### config.mk
export PLATFORM = asap7
export DESIGN_NAME = result_bus_arbiter
export DESIGN_NICKNAME = d
export VERILOG_FILES = /design/src/rtl/result_arb_pkg.sv /design/src/rtl/result_bus_arbiter_rr_pick.sv /design/src/rtl/result_bus_arbiter.sv
export SDC_FILE = /design/constraint.sdc
export NUM_CORES = 1
export LEC_CHECK = 0
export BUFFER_PORTS_ARGS = -buffer_cell BUFx2_ASAP7_75t_R
export CORE_AREA = 1 1 35.9 36.1
export CORNER = BC
export CTS_BUF_LIST = BUFx8_ASAP7_75t_R
export CTS_CLUSTER_DIAMETER = 8
export DETAILED_ROUTE_END_ITERATION = 7
export DIE_AREA = 0 0 36.9 37.1
export SLEW_MARGIN = 20
export SYNTH_ARGS = -nofsm -noshare
export SYNTH_HDL_FRONTEND = slang
export SYNTH_SLANG_ARGS = --single-unit
export TNS_END_PERCENT = 5
### constraint.sdc
# times in ps, capacitances in fF
create_clock -name clk -period 760 [get_ports clk]
set_clock_uncertainty 5 [all_clocks]
set_input_delay 152 -clock clk [delete_from_list [all_inputs] [get_ports clk]]
set_output_delay 152 -clock clk [all_outputs]
set_load 2 [all_outputs]
### src/rtl/result_arb_pkg.sv
// Shared types and constants for the write-back result bus arbiter.
// Unit indices match the bit positions of the request vectors.
package result_arb_pkg;

  typedef enum logic [1:0] {
    IDLE  = 2'd0,
    WRITE = 2'd1,
    ACK   = 2'd2
  } state_t;

  localparam int BUS_W       = 256;
  localparam int ADDR_W      = 8;
  localparam int ID_W        = 2;
  localparam int UNIT_MULT   = 0;
  localparam int UNIT_ADDSUB = 1;
  localparam int UNIT_TRAN   = 2;

endpackage

### src/rtl/result_bus_arbiter_rr_pick.sv
// Combinational round-robin picker: first set request at or after ptr,
// wrapping around.
module rr_pick
  import result_arb_pkg::*;
#(
  parameter int N_REQ = 3
) (
  input  logic [N_REQ-1:0] req,
  input  logic [ID_W-1:0]  ptr,
  output logic [ID_W-1:0]  winner,
  output logic             any_req
);

  int w_best;
  int w_dist;

  // Distance from ptr decides priority; smallest wrapped distance wins.
  always_comb begin
    winner  = '0;
    any_req = 1'b0;
    w_best  = N_REQ;
    w_dist  = 0;
    for (int i = 0; i < N_REQ; i++) begin
      w_dist = (i + N_REQ - int'(ptr)) % N_REQ;
      if (req[i] && (w_dist < w_best)) begin
        w_best  = w_dist;
        winner  = ID_W'(i);
        any_req = 1'b1;
      end
    end
  end

endmodule

### src/rtl/result_bus_arbiter.sv
// Round-robin arbiter sharing the single memory write port among the
// matrix functional units; latches one result, writes it, acks the unit.
module result_bus_arbiter
  import result_arb_pkg::*;
#(
  parameter int N_REQ   = 3,
  parameter int BUS_W   = result_arb_pkg::BUS_W,
  parameter int ADDR_W  = result_arb_pkg::ADDR_W,
  parameter int TIMEOUT = 64
) (
  input  logic                    clk,
  input  logic                    RESET,
  input  logic [N_REQ-1:0]        req_fleg,
  input  logic [N_REQ*BUS_W-1:0]  req_data,
  input  logic [N_REQ*ADDR_W-1:0] req_addr,
  output logic [N_REQ-1:0]        req_ack,
  output logic                    memEN,
  output logic                    memRW,
  output logic [ADDR_W-1:0]       memAddr,
  output logic [BUS_W-1:0]        memWrite,
  input  logic                    memFleg,
  output logic                    busy,
  output logic [1:0]              grant_id,
  output logic                    write_err
);

  localparam int CNT_W = (TIMEOUT > 1) ? $clog2(TIMEOUT) : 1;

  state_t             r_state;
  state_t             w_next;
  logic [ID_W-1:0]    r_ptr;
  logic [ID_W-1:0]    r_grant;
  logic [BUS_W-1:0]   r_data;
  logic [ADDR_W-1:0]  r_addr;
  logic [CNT_W-1:0]   r_cnt;
  logic               r_mem_en;
  logic               r_busy;
  logic               r_err;
  logic [N_REQ-1:0]   r_ack;

  logic [ID_W-1:0]    w_win;
  logic               w_any;
  logic               w_timeout;
  logic [BUS_W-1:0]   w_sel_data;
  logic [ADDR_W-1:0]  w_sel_addr;
  logic [N_REQ-1:0]   w_ack_vec;
  logic [ID_W-1:0]    w_ptr_nxt;

  rr_pick #(
    .N_REQ (N_REQ)
  ) u_pick (
    .req     (req_fleg),
    .ptr     (r_ptr),
    .winner  (w_win),
    .any_req (w_any)
  );

  assign w_timeout = (r_cnt == CNT_W'(TIMEOUT - 1));
  assign w_ptr_nxt = (r_grant == ID_W'(N_REQ - 1)) ?
                     '0 : r_grant + ID_W'(1);

  always_comb begin
    w_sel_data = '0;
    w_sel_addr = '0;
    w_ack_vec  = '0;
    for (int i = 0; i < N_REQ; i++) begin
      if (w_win == ID_W'(i)) begin
        w_sel_data = req_data[i*BUS_W +: BUS_W];
        w_sel_addr = req_addr[i*ADDR_W +: ADDR_W];
      end
      w_ack_vec[i] = (r_grant == ID_W'(i));
    end
  end

  always_comb begin
    w_next = r_state;
    unique case (r_state)
      IDLE:    if (w_any) w_next = WRITE;
      WRITE:   if (memFleg || w_timeout) w_next = ACK;
      ACK:     w_next = IDLE;
      default: w_next = IDLE;
    endcase
  end

  // Outputs are registered from the next state, so nothing leaks
  // combinationally from the inputs.
  always_ff @(posedge clk or posedge RESET) begin
    if (RESET) begin
      r_state  <= IDLE;
      r_ptr    <= '0;
      r_grant  <= '0;
      r_data   <= '0;
      r_addr   <= '0;
      r_cnt    <= '0;
      r_mem_en <= 1'b0;
      r_busy   <= 1'b0;
      r_err    <= 1'b0;
      r_ack    <= '0;
    end else begin
      r_state  <= w_next;
      r_mem_en <= (w_next == WRITE);
      r_busy   <= (w_next != IDLE);
      r_ack    <= '0;
      unique case (r_state)
        IDLE: begin
          if (w_any) begin
            r_grant <= w_win;
            r_data  <= w_sel_data;
            r_addr  <= w_sel_addr;
            r_cnt   <= '0;
          end
        end
        WRITE: begin
          r_cnt <= r_cnt + CNT_W'(1);
          if (!memFleg && w_timeout) r_err <= 1'b1;
          if (memFleg || w_timeout) r_ack <= w_ack_vec;
        end
        ACK:     r_ptr <= w_ptr_nxt;
        default: ;
      endcase
    end
  end

  assign req_ack   = r_ack;
  assign memEN     = r_mem_en;
  assign memRW     = r_mem_en;
  assign memAddr   = r_addr;
  assign memWrite  = r_data;
  assign busy      = r_busy;
  assign grant_id  = r_grant;
  assign write_err = r_err;

endmodule

==> results of run 1 <==
-- sequential cells by signal, summed over array words and instances (netlist names) --
register   cells
busy           1
grant_id       2
memAddr        8
memWrite     256
r_cnt          6
r_ptr          2
r_state        2
req_ack        3
write_err      1
-- critical path: cells and delay by family --
family	cells	cell delay [ps]
buf+inv	2	65
simple gates	2	65
compound gates	2	91
-- stage by stage --
stage	setup WS, ps	hold WS [ps]
after floorplan	67.0	30.9
after global placement	297	32.5
after detailed placement	294	32.5
after CTS	370	32.8
after global routing	355	34.4
final	356	32.8
-- cell usage in the layout (no fill, tap or decap) --
| master | netlist | final |
|---|---|---|
| BUFx16f | 0 | 4 |
| INVx5 | 0 | 3 |
| AO22x1 | 1 | 1 |
| BUFx2 | 139 | 1069 |
| NOR3x1 | 1 | 1 |
| OA211x2 | 1 | 1 |
| NOR2x1 | 1 | 1 |
| OAI21x1 | 2 | 2 |
| AO32x1 | 147 | 147 |
| OA31x2 | 143 | 143 |
| BUFx8 | 0 | 56 |
| TIEHIx1 | 1 | 281 |
| DFFASRHQNx1 | 281 | 281 |
| NAND2x1 | 270 | 270 |
| CKINVDCx5p33 | 0 | 1 |
| AO21x2 | 0 | 1 |
| INVx3 | 0 | 4 |
| NOR2x2 | 1 | 1 |
| OR3x1 | 4 | 4 |
| OA21x2 | 272 | 272 |
| OR5x1 | 1 | 1 |
| BUFx3 | 40 | 21 |
| AO21x1 | 129 | 128 |
| INVx1 | 279 | 285 |
| INVx4 | 0 | 2 |
| OR4x1 | 2 | 2 |
| BUFx6f | 4 | 12 |
| AND2x2 | 124 | 124 |
| AND4x1 | 2 | 2 |
| AND3x1 | 5 | 5 |
| OR2x6 | 1 | 1 |
| AO221x1 | 121 | 121 |
| AOI21x1 | 2 | 2 |
| INVx2 | 2 | 6 |
-- Yosys cell counts --
master / count
NOR2x2: 1
OA211x2: 1
DFFASRHQNx1: 281
BUFx6f: 4
AOI21x1: 2
AO22x1: 1
NOR2x1: 1
AND2x2: 124
BUFx4f: 11
AO32x1: 147
BUFx2: 139
INVx1: 279
OR2x6: 1
TIEHIx1: 1
INVx2: 2
BUFx3: 40
OAI21x1: 2
OR4x1: 2
OA31x2: 143
OR3x1: 4
AND4x1: 2
NAND2x1: 270
AND3x1: 5
AO221x1: 121
OA21x2: 272
AO21x1: 129
NOR3x1: 1
OR5x1: 1
-- power by group --
group          switching (mW)  internal (mW)  total (mW)
clock network           0.245          0.341       0.587
registers               0.232           1.01        1.25
logic                    1.16           1.19        2.35
-- layout make-up --
type	instances	area, um2	share of cell area
Clock buffer	56	9.80	0.0260
Clock inverter	20	1.56	0.00414
Inverter	281	12.3	0.0328
Multi-Input combinational cell	1230	142	0.377
Sequential cell	281	107	0.283
Tap cell	323	9.42	0.0250
Tie cell	281	12.3	0.0326
Timing Repair Buffer	1106	82.8	0.220
-- how the worst max path moves through the flow --
stage	endpoint	cells after the start
global route	memWrite[107]	6
CTS	memWrite[220]	7
finish	memWrite[178]	6
global placement	memWrite[172]	7
floorplan	busy	1
detailed placement	memWrite[220]	7
-- metal layers --
layer	vias to the layer above	GRT usage	part of all wire
M1	9226	-	-
M2	13900	0.204	0.33
M3	2463	0.161	0.39
M4	757	0.0670	0.18
M5	24	0.0588	0.10
M6	22	0.000408	0.00060
M7	-	0	0.00034
-- cell families after synthesis --
| group | share of synthesized area |
|---|---|
| other cells | 0.000158 |
| simple gates | 0.131 |
| flops | 0.385 |
| compound gates | 0.383 |
| buf+inv | 0.101 |
==> results.tsv, run 1 <==
stage	metric	value	unit
floorplanning	Die Y	37.1	um
sta	final hold vios	0	
cts	Root Buffer	BUFx8	
worst_setup_path	Reg2Reg Depth	6	
sta	RSZ-0062 raised after global routing	no	
power_and_ir_drop	pwr dens	11100	nW/um2
cts	CTS Sinks	281	
job	Max Cap Viol	0	
sta	f_max	2480	MHz
route	M4 routed WL	2060	um
worst_setup_path	reg2reg end	memWrite[67]	
power_and_ir_drop	Final Power	4.18	mW
route	DRT Pass-1 Iters	4	
route	# DRC	0	
hold_path	Worst Hold Launch	write_err	
route	via count	26400	
placement	placed instance count	3498	
floorplanning	effective utilization at floorplan	0.228	
route	First DRT Iteration DRCs	797	
grt	Remaining Overflow, GRT	0	
route	final wirelength	11700	um
placement	port bufs	1070	
yosys	Mean Syn Cell Area	0.139	um2
cts	CTS tree	built	
cts	H-tree Lvls	2	
floorplanning	IO Pins	1071	
floorplanning	DIE AREA	1370	um2
yosys	Yosys warning total	1	
worst_setup_path	crit path max fanout	68	
sta	crit share post-route	0.532	
cells_and_area	final core occ	0.311	
sta	max_slew headroom	0.259	
sta	crit path time final	404	ps
worst_setup_path	critical path class	in -> reg	
placement	Post-DP HPWL	9120	um
worst_setup_path	worst path required time	809	ps
cells_and_area	final instance area	377	um2
cells_and_area	Post-Layout Cell Count	3578	
sta	Worst-Margin Slew	237	ps
worst_setup_path	Crit-path slowest cell	AO21x2	
cts	clock slew at reported path FFs	11	ps
placement	Post-DP Area	364	um2
yosys	register area share after synthesis	0.385	
route	post-DR vias/cell	7.39	
grt	first-pass GRT wire length	16000	um
status	status	finished clean	
placement	Placer Congestion	0.633	
worst_setup_path	R2R Setup Slk	399	ps
floorplanning	Core ar.	1210	um2
cts	Post-CTS Setup Bufs	0	
worst_setup_path	CP Launch Point	req_fleg[2]	
yosys	top-area cell type share of the netlist area	0.385	
sta	Max Transition Viols Final	0	
worst_setup_path	worst r2r src	r_ptr[0]	
cells_and_area	antenna diode count	0	
route	M3 wire length	4570	um
hold_path	HP Class	reg -> reg	
floorplanning	FP Rows	129	
yosys	most area-consuming cells after synthesis	DFFASRHQNx1 39%, OA31x2 11%, OA21x2 10%	
cts	maximum clock insertion buffer count	3	
worst_setup_path	Worst Setup Start Kind	primary input	
cells_and_area	final net count	4021	
yosys	dominant cell type by area after synthesis	DFFASRHQNx1	
sta	TNS Setup	0	ps
worst_setup_path	crit-path cells	BUFx3 > NOR2x2 > AO21x2 > BUFx6f > NAND2x1 > OA31x2	
cells_and_area	P&R area growth vs syn	36.3	%
worst_setup_path	critical path data arrival time	453	ps
cells_and_area	share of cells above drive strength 1	0.529	
grt	number of global-route vias before repair	23700	
cells_and_area	FILL cells	5777	
hold_path	cell depth of the worst hold path	1	
cts	cts repair resizes	0	
route	M2 wire length	3840	um
cts	Clk Latency, worst-skew pair	69	ps
power_and_ir_drop	VDD IR max	2950	uV
cts	# hold bufs at CTS	0	
grt	GRT Total Usage	0.0977	
yosys	synthesized flop and latch total	281	
route	Routed Antenna Nets	0	
cts	CTS buffer count	42	
worst_setup_path	Crit. End Element	flop	
yosys	Netlist Area Pre-Place	277	um2
route	wire per inst	3.26	um
worst_setup_path	Worst path max stage delay	67	ps
sta	final-report setup violation count	0	
yosys	Synth Instances	1987	
floorplanning	die width	36.9	um
power_and_ir_drop	Pleak	182	nW
hold_path	Hold Path Sink	write_err	
yosys	Synth cell types	28	
grt	largest net degree at the start of global routing	102	
No activity file was read; power rests on OpenSTA's default activity.
==> run 2, diff against run 1 <==
clock period = 326 ps   (was 760 ps; I/O delays follow)
==> results.tsv, run 2 (synthesis gave the netlist of run 1 again) <==
stage	metric	value	unit	change
placement	Placer Congestion	0.638		+0.71%
sta	crit path time final	268	ps	
route	final wirelength	12100	um	+3.7%
worst_setup_path	reg2reg end	memWrite[202]		
cts	Post-CTS Setup Bufs	0		unchanged
sta	max_slew headroom	0.429		+0.170
worst_setup_path	Setup crit end	memWrite[202]		
cells_and_area	leading cell types in the layout, fill and taps excluded	1071 x BUFx2, 289 x INVx1, 281 x DFFASRHQNx1, 281 x TIEHIx1, 272 x OA21x2		
route	Routed Antenna Nets	0		unchanged
cts	maximum clock insertion buffer count	3		unchanged
sta	crit share post-route	0.824		
status	status	finished clean		
floorplanning	IO Pins	1071		unchanged
route	via count	26700		+1.1%
worst_setup_path	Crit-path slowest cell	OA21x2		
route	# DRC	0		unchanged
power_and_ir_drop	VDD IR max	5490	uV	+86%
cts	CTS buffer count	43		+2.4%
placement	Post-DP HPWL	9570	um	+5.0%
worst_setup_path	Reg2Reg Depth	6		unchanged
cts	clock slew at reported path FFs	12	ps	about the same
worst_setup_path	crit-path most repeated cell	OA21x2		
sta	final hold slack	9.69	ps	-23.1 ps
cells_and_area	share of cells above drive strength 1	0.534		+0.00564
grt	first-pass GRT wire length	16500	um	+2.8%
cells_and_area	commonest non-fill, non-tap cell in the layout	BUFx2		
route	wire per inst	3.34	um	+2.4%
grt	GRT Total Usage	0.101		+0.00338
route	post-DR vias/cell	7.37		-0.21%
route	First DRT Iteration DRCs	655		-18%
sta	f_max	3720	MHz	
cts	Clk Latency, worst-skew pair	69	ps	about the same
cells_and_area	P&R area growth vs syn	38.0	%	
placement	port bufs	1070		unchanged
worst_setup_path	crit path max fanout	38		-44%
grt	Remaining Overflow, GRT	0		unchanged
cts	CTS Sinks	281		unchanged
cts	# hold bufs at CTS	1		+1
cts	cts repair resizes	0		unchanged
power_and_ir_drop	Pleak	186	nW	+2.4%
sta	final hold vios	0		unchanged
cts	H-tree Lvls	2		unchanged
floorplanning	DIE AREA	1370	um2	unchanged
worst_setup_path	worst r2r src	r_ptr[1]		
route	M3 wire length	4900	um	+7.1%
worst_setup_path	CP Launch Point	r_ptr[1]		
cts	Root Buffer	BUFx8		
route	M4 routed WL	2090	um	+1.4%
power_and_ir_drop	pwr dens	25700	nW/um2	+130%
cells_and_area	multi-input logic area	142	um2	unchanged
cts	CTS tree	built		
grt	number of global-route vias before repair	24200		+1.7%
floorplanning	effective utilization at floorplan	0.228		unchanged
worst_setup_path	critical path data arrival time	317	ps	-136 ps
sta	final-report setup violation count	0		unchanged
worst_setup_path	worst path required time	374	ps	-434 ps
sta	Max Transition Viols Final	0		unchanged
cells_and_area	final net count	4072		+1.3%
route	DRT Pass-1 Iters	5		+1
worst_setup_path	crit-path cells	INVx1 > OA21x2 > OA21x2 > BUFx6f > AO221x1 > OA21x2		
worst_setup_path	Worst Setup Start Kind	flop		
floorplanning	Die Y	37.1	um	unchanged
cells_and_area	FILL cells	5786		+0.16%
sta	TNS Setup	0	ps	unchanged
route	M2 wire length	3900	um	+1.5%
floorplanning	die width	36.9	um	unchanged
floorplanning	Core ar.	1210	um2	unchanged
job	Max Cap Viol	0		unchanged
cells_and_area	antenna diode count	0		unchanged
cells_and_area	max FFs per register	256		unchanged
grt	largest net degree at the start of global routing	63		-38%
worst_setup_path	Crit. End Element	flop		
sta	RSZ-0062 raised after global routing	no		
hold_path	HP Class	in -> async		
floorplanning	FP Rows	129		unchanged
worst_setup_path	critical path class	reg -> reg		
sta	Worst-Margin Slew	183	ps	-54.3 ps
worst_setup_path	Worst path max stage delay	51	ps	-16 ps
worst_setup_path	R2R Setup Slk	58	ps	-342 ps
cells_and_area	sequential standard cell area	107	um2	unchanged
## run 2: changes by cell type in the layout (fill, tap and decap cells not counted), moves of 4 or more
cell     change
BUFx8        -4
INVx1        +4
BUFx6f      +26
BUFx3       +25
INVx2        -4
BUFx16f      -4
## run 2: routing by layer
metal  track usage  vias to the layer above
M4          0.0673                      755
M1               -                     9325
M7               0                        -
M5          0.0587                       12
M6         0.00190                        8
M2           0.206                    14200
M3           0.173                     2446
## run 2: worst min-delay path by stage
stage | start | to | slack [ps]
2_1_floorplan | write_err | write_err | 31
3_3_place_gp | write_err | write_err | 32
3_5_place_dp | write_err | write_err | 32
4_1_cts | RESET | memWrite[121] | 0.2
5_1_grt | RESET | memWrite[121] | 2
6_report | RESET | memWrite[121] | 10
## run 2: critical path: cells and delay by family (launching register included)
| family | cells | cell delay, ps |
|---|---|---|
| compound gates | 4 | 118 |
| buf+inv | 2 | 47 |
| flops | 1 | 49 |
## run 2: power breakdown
part | leakage (nW) | internal [mW] | switching (mW) | total, mW
combinational | 143 | 2.83 | 2.75 | 5.58
clock | 8.86 | 0.745 | 0.573 | 1.32
sequential | 34.0 | 2.36 | 0.548 | 2.91
## run 2: layout make-up
type                            count  area share
Tie cell                          281      0.0322
Sequential cell                   281       0.279
Tap cell                          323      0.0247
Clock buffer                       52      0.0238
Multi-Input combinational cell   1230       0.373
Inverter                          281      0.0325
Clock inverter                     22     0.00443
Timing Repair Buffer             1156       0.231
## run 2: stage by stage
step           total power [mW]  utilization  cells  setup slack (ps)  cell area (um2)
2_1_floorplan              6.98            -   2267              83.4              289
3_3_place_gp               8.50        0.306   3551              42.8              371
3_5_place_dp               8.52        0.306   3551              50.2              371
4_1_cts                    9.85        0.315   3626              48.9              382
5_1_grt                    10.2        0.315   3626              45.6              382
6_report                   9.81        0.315   3626              57.5              382
==> run 3, diff against run 2 <==
clock period = 280 ps   (was 326 ps; I/O delays follow)
==> results.tsv, run 3 (synthesis gave the netlist of run 1 again) <==
stage	metric	value	unit	change
status	status	finished clean		
cts	Root Buffer	BUFx8		
sta	max_slew headroom	0.541		+0.112
worst_setup_path	Crit-path slowest cell	DFFASRHQNx1		
grt	largest net degree at the start of global routing	71		+13%
cells_and_area	leading cell types in the layout, fill and taps excluded	1172 x BUFx2, 286 x INVx1, 281 x DFFASRHQNx1, 281 x TIEHIx1, 272 x OA21x2		
worst_setup_path	Worst Setup Start Kind	flop		
cells_and_area	antenna diode count	0		unchanged
cells_and_area	max FFs per register	256		unchanged
worst_setup_path	Worst path max stage delay	50	ps	about the same
route	wire per inst	3.31	um	-0.91%
worst_setup_path	critical path class	reg -> reg		
grt	first-pass GRT wire length	16800	um	+2.2%
worst_setup_path	crit path max fanout	41		+7.9%
sta	final hold vios	0		unchanged
floorplanning	effective utilization at floorplan	0.228		unchanged
worst_setup_path	worst path required time	324	ps	-50 ps
floorplanning	die width	36.9	um	unchanged
cts	CTS Sinks	281		unchanged
grt	Remaining Overflow, GRT	0		unchanged
grt	number of global-route vias before repair	24900		+3.0%
sta	f_max	3960	MHz	+6.2%
worst_setup_path	Crit. End Element	flop		
floorplanning	FP Rows	129		unchanged
power_and_ir_drop	part of the power in registers	0.297		about the same
cts	# hold bufs at CTS	102		+101
worst_setup_path	crit-path cells	INVx1 > OA21x2 > OA21x2 > BUFx6f > BUFx3 > OA21x2 > OA31x2		
sta	Max Transition Viols Final	0		unchanged
power_and_ir_drop	clock share of power	0.127		-0.007
hold_path	cell depth of the worst hold path	3		
cells_and_area	share of cells above drive strength 1	0.549		+0.0144
route	final wirelength	12300	um	+1.8%
route	# DRC	0		unchanged
power_and_ir_drop	VDD IR max	7750	uV	+41%
floorplanning	DIE AREA	1370	um2	unchanged
power_and_ir_drop	pwr dens	29300	nW/um2	+14%
placement	Post-DP HPWL	9820	um	+2.6%
cells_and_area	P&R area growth vs syn	40.9	%	
cts	H-tree Lvls	2		unchanged
placement	port bufs	1070		unchanged
route	via count	27200		+1.9%
route	Routed Antenna Nets	0		unchanged
worst_setup_path	critical path data arrival time	297	ps	-20 ps
cells_and_area	final instance area	390	um2	+2.1%
power_and_ir_drop	internal power	6.91	mW	+16%
grt	GRT Total Usage	0.103		+0.00191
sta	crit share post-route	0.903		+0.0791
sta	RSZ-0062 raised after global routing	no		
power_and_ir_drop	Combinational Power Share	0.576		+0.007
cts	CTS buffer count	41		-4.7%
route	DRT Pass-1 Iters	5		unchanged
cts	clock slew at reported path FFs	12	ps	about the same
worst_setup_path	crit-path most repeated cell	OA21x2		
sta	final setup margin	27.2	ps	-30.3 ps
cts	CTS tree	built		
sta	crit path time final	253	ps	-15.7 ps
cts	Post-CTS Setup Bufs	0		unchanged
sta	final-report setup violation count	0		unchanged
route	post-DR vias/cell	7.31		-0.81%
placement	Placer Congestion	0.626		-1.9%
cells_and_area	final net count	4177		+2.6%
power_and_ir_drop	switching share of power	0.394		-0.000727
cells_and_area	commonest non-fill, non-tap cell in the layout	BUFx2		
job	Max Cap Viol	0		unchanged
sta	Worst-Margin Slew	147	ps	-35.7 ps
power_and_ir_drop	Pleak	191	nW	+2.7%
power_and_ir_drop	Switch Pwr	4.49	mW	+16%
floorplanning	IO Pins	1071		unchanged
placement	Post-DP Area	372	um2	+0.38%
floorplanning	Core ar.	1210	um2	unchanged
cells_and_area	FILL cells	5786		unchanged
worst_setup_path	Reg2Reg Depth	7		+1
cts	maximum clock insertion buffer count	3		unchanged
route	First DRT Iteration DRCs	805		+23%
cts	cts repair resizes	0		unchanged
cts	Clk Latency, worst-skew pair	65	ps	-4 ps
floorplanning	Die Y	37.1	um	unchanged
sta	TNS Setup	0	ps	unchanged
hold_path	HP Class	in -> reg		
placement	dpl ws	20.7	ps	-29.5 ps
==> run 3: cell count changes in the layout (fill, tap and decap cells not counted) <==
cell and delta:
BUFx24 +2, INVx1 -3, INVx3 -3, BUFx8 -2, BUFx2 +101, INVx2 +4
INVx5 -4, BUFx3 +1, BUFx6f +3
==> run 3: per-layer routing <==
| layer | global-route usage | vias to the layer above | wire length [um] |
|---|---|---|---|
| M7 | 0 | - | 1 |
| M6 | 0.000906 | 16 | 12 |
| M5 | 0.0593 | 20 | 1220 |
| M4 | 0.0654 | 770 | 2190 |
| M3 | 0.175 | 2697 | 4920 |
| M2 | 0.216 | 14200 | 3980 |
| M1 | - | 9529 | - |
==> run 3: final cells by class <==
| type | instances | area, um2 | share of cell area |
|---|---|---|---|
| inverters | 281 | 12.4 | 0.0318 |
| clock buffers | 50 | 8.75 | 0.0225 |
| flip-flops and latches | 281 | 107 | 0.273 |
| multi-input cells | 1230 | 142 | 0.365 |
| repair buffers | 1263 | 96.8 | 0.249 |
| clock inverters | 16 | 1.17 | 0.00299 |
| tie cells | 281 | 12.3 | 0.0316 |
| well taps | 323 | 9.42 | 0.0242 |
==> run 3: metrics by stage <==
stage                     power, mW  hold slack [ps]  cells   util
final                          11.4             10.1   3725  0.321
after global routing           11.8             1.94   3725  0.321
after CTS                      11.4           0.0182   3725  0.321
after detailed placement       9.93             32.1   3557  0.307
after global placement         9.91             32.4   3557  0.307
after floorplan                8.13             30.9   2267      -
==> run 3: final timing paths <==
check	start	to	slack (ps)
setup / recovery	r_ptr[1]	memWrite[190]	27
hold / removal	req_data[208]	memWrite[208]	10
setup reg to reg	r_ptr[1]	memWrite[190]	27
hold reg to reg	write_err	write_err	32
max in group asynchronous	RESET	memWrite[158]	167
min in group asynchronous	RESET	memAddr[4]	15
==> run 3: worst max-delay path: cells and delay by family (launching register included) <==
| family | cells | cell delay [ps] |
|---|---|---|
| AOI/OAI and AO/OA | 4 | 83 |
| buffers and inverters | 3 | 68 |
| DFF | 1 | 50 |
==> run 3: power groups by stage <==
stage	registers (mW)	clock network (mW)	logic (mW)
after floorplan	3.31	0	4.81
after global placement	3.41	0	6.50
after detailed placement	3.40	0	6.53
after CTS	3.38	1.47	6.58
after global routing	3.43	1.53	6.84
final	3.39	1.45	6.56
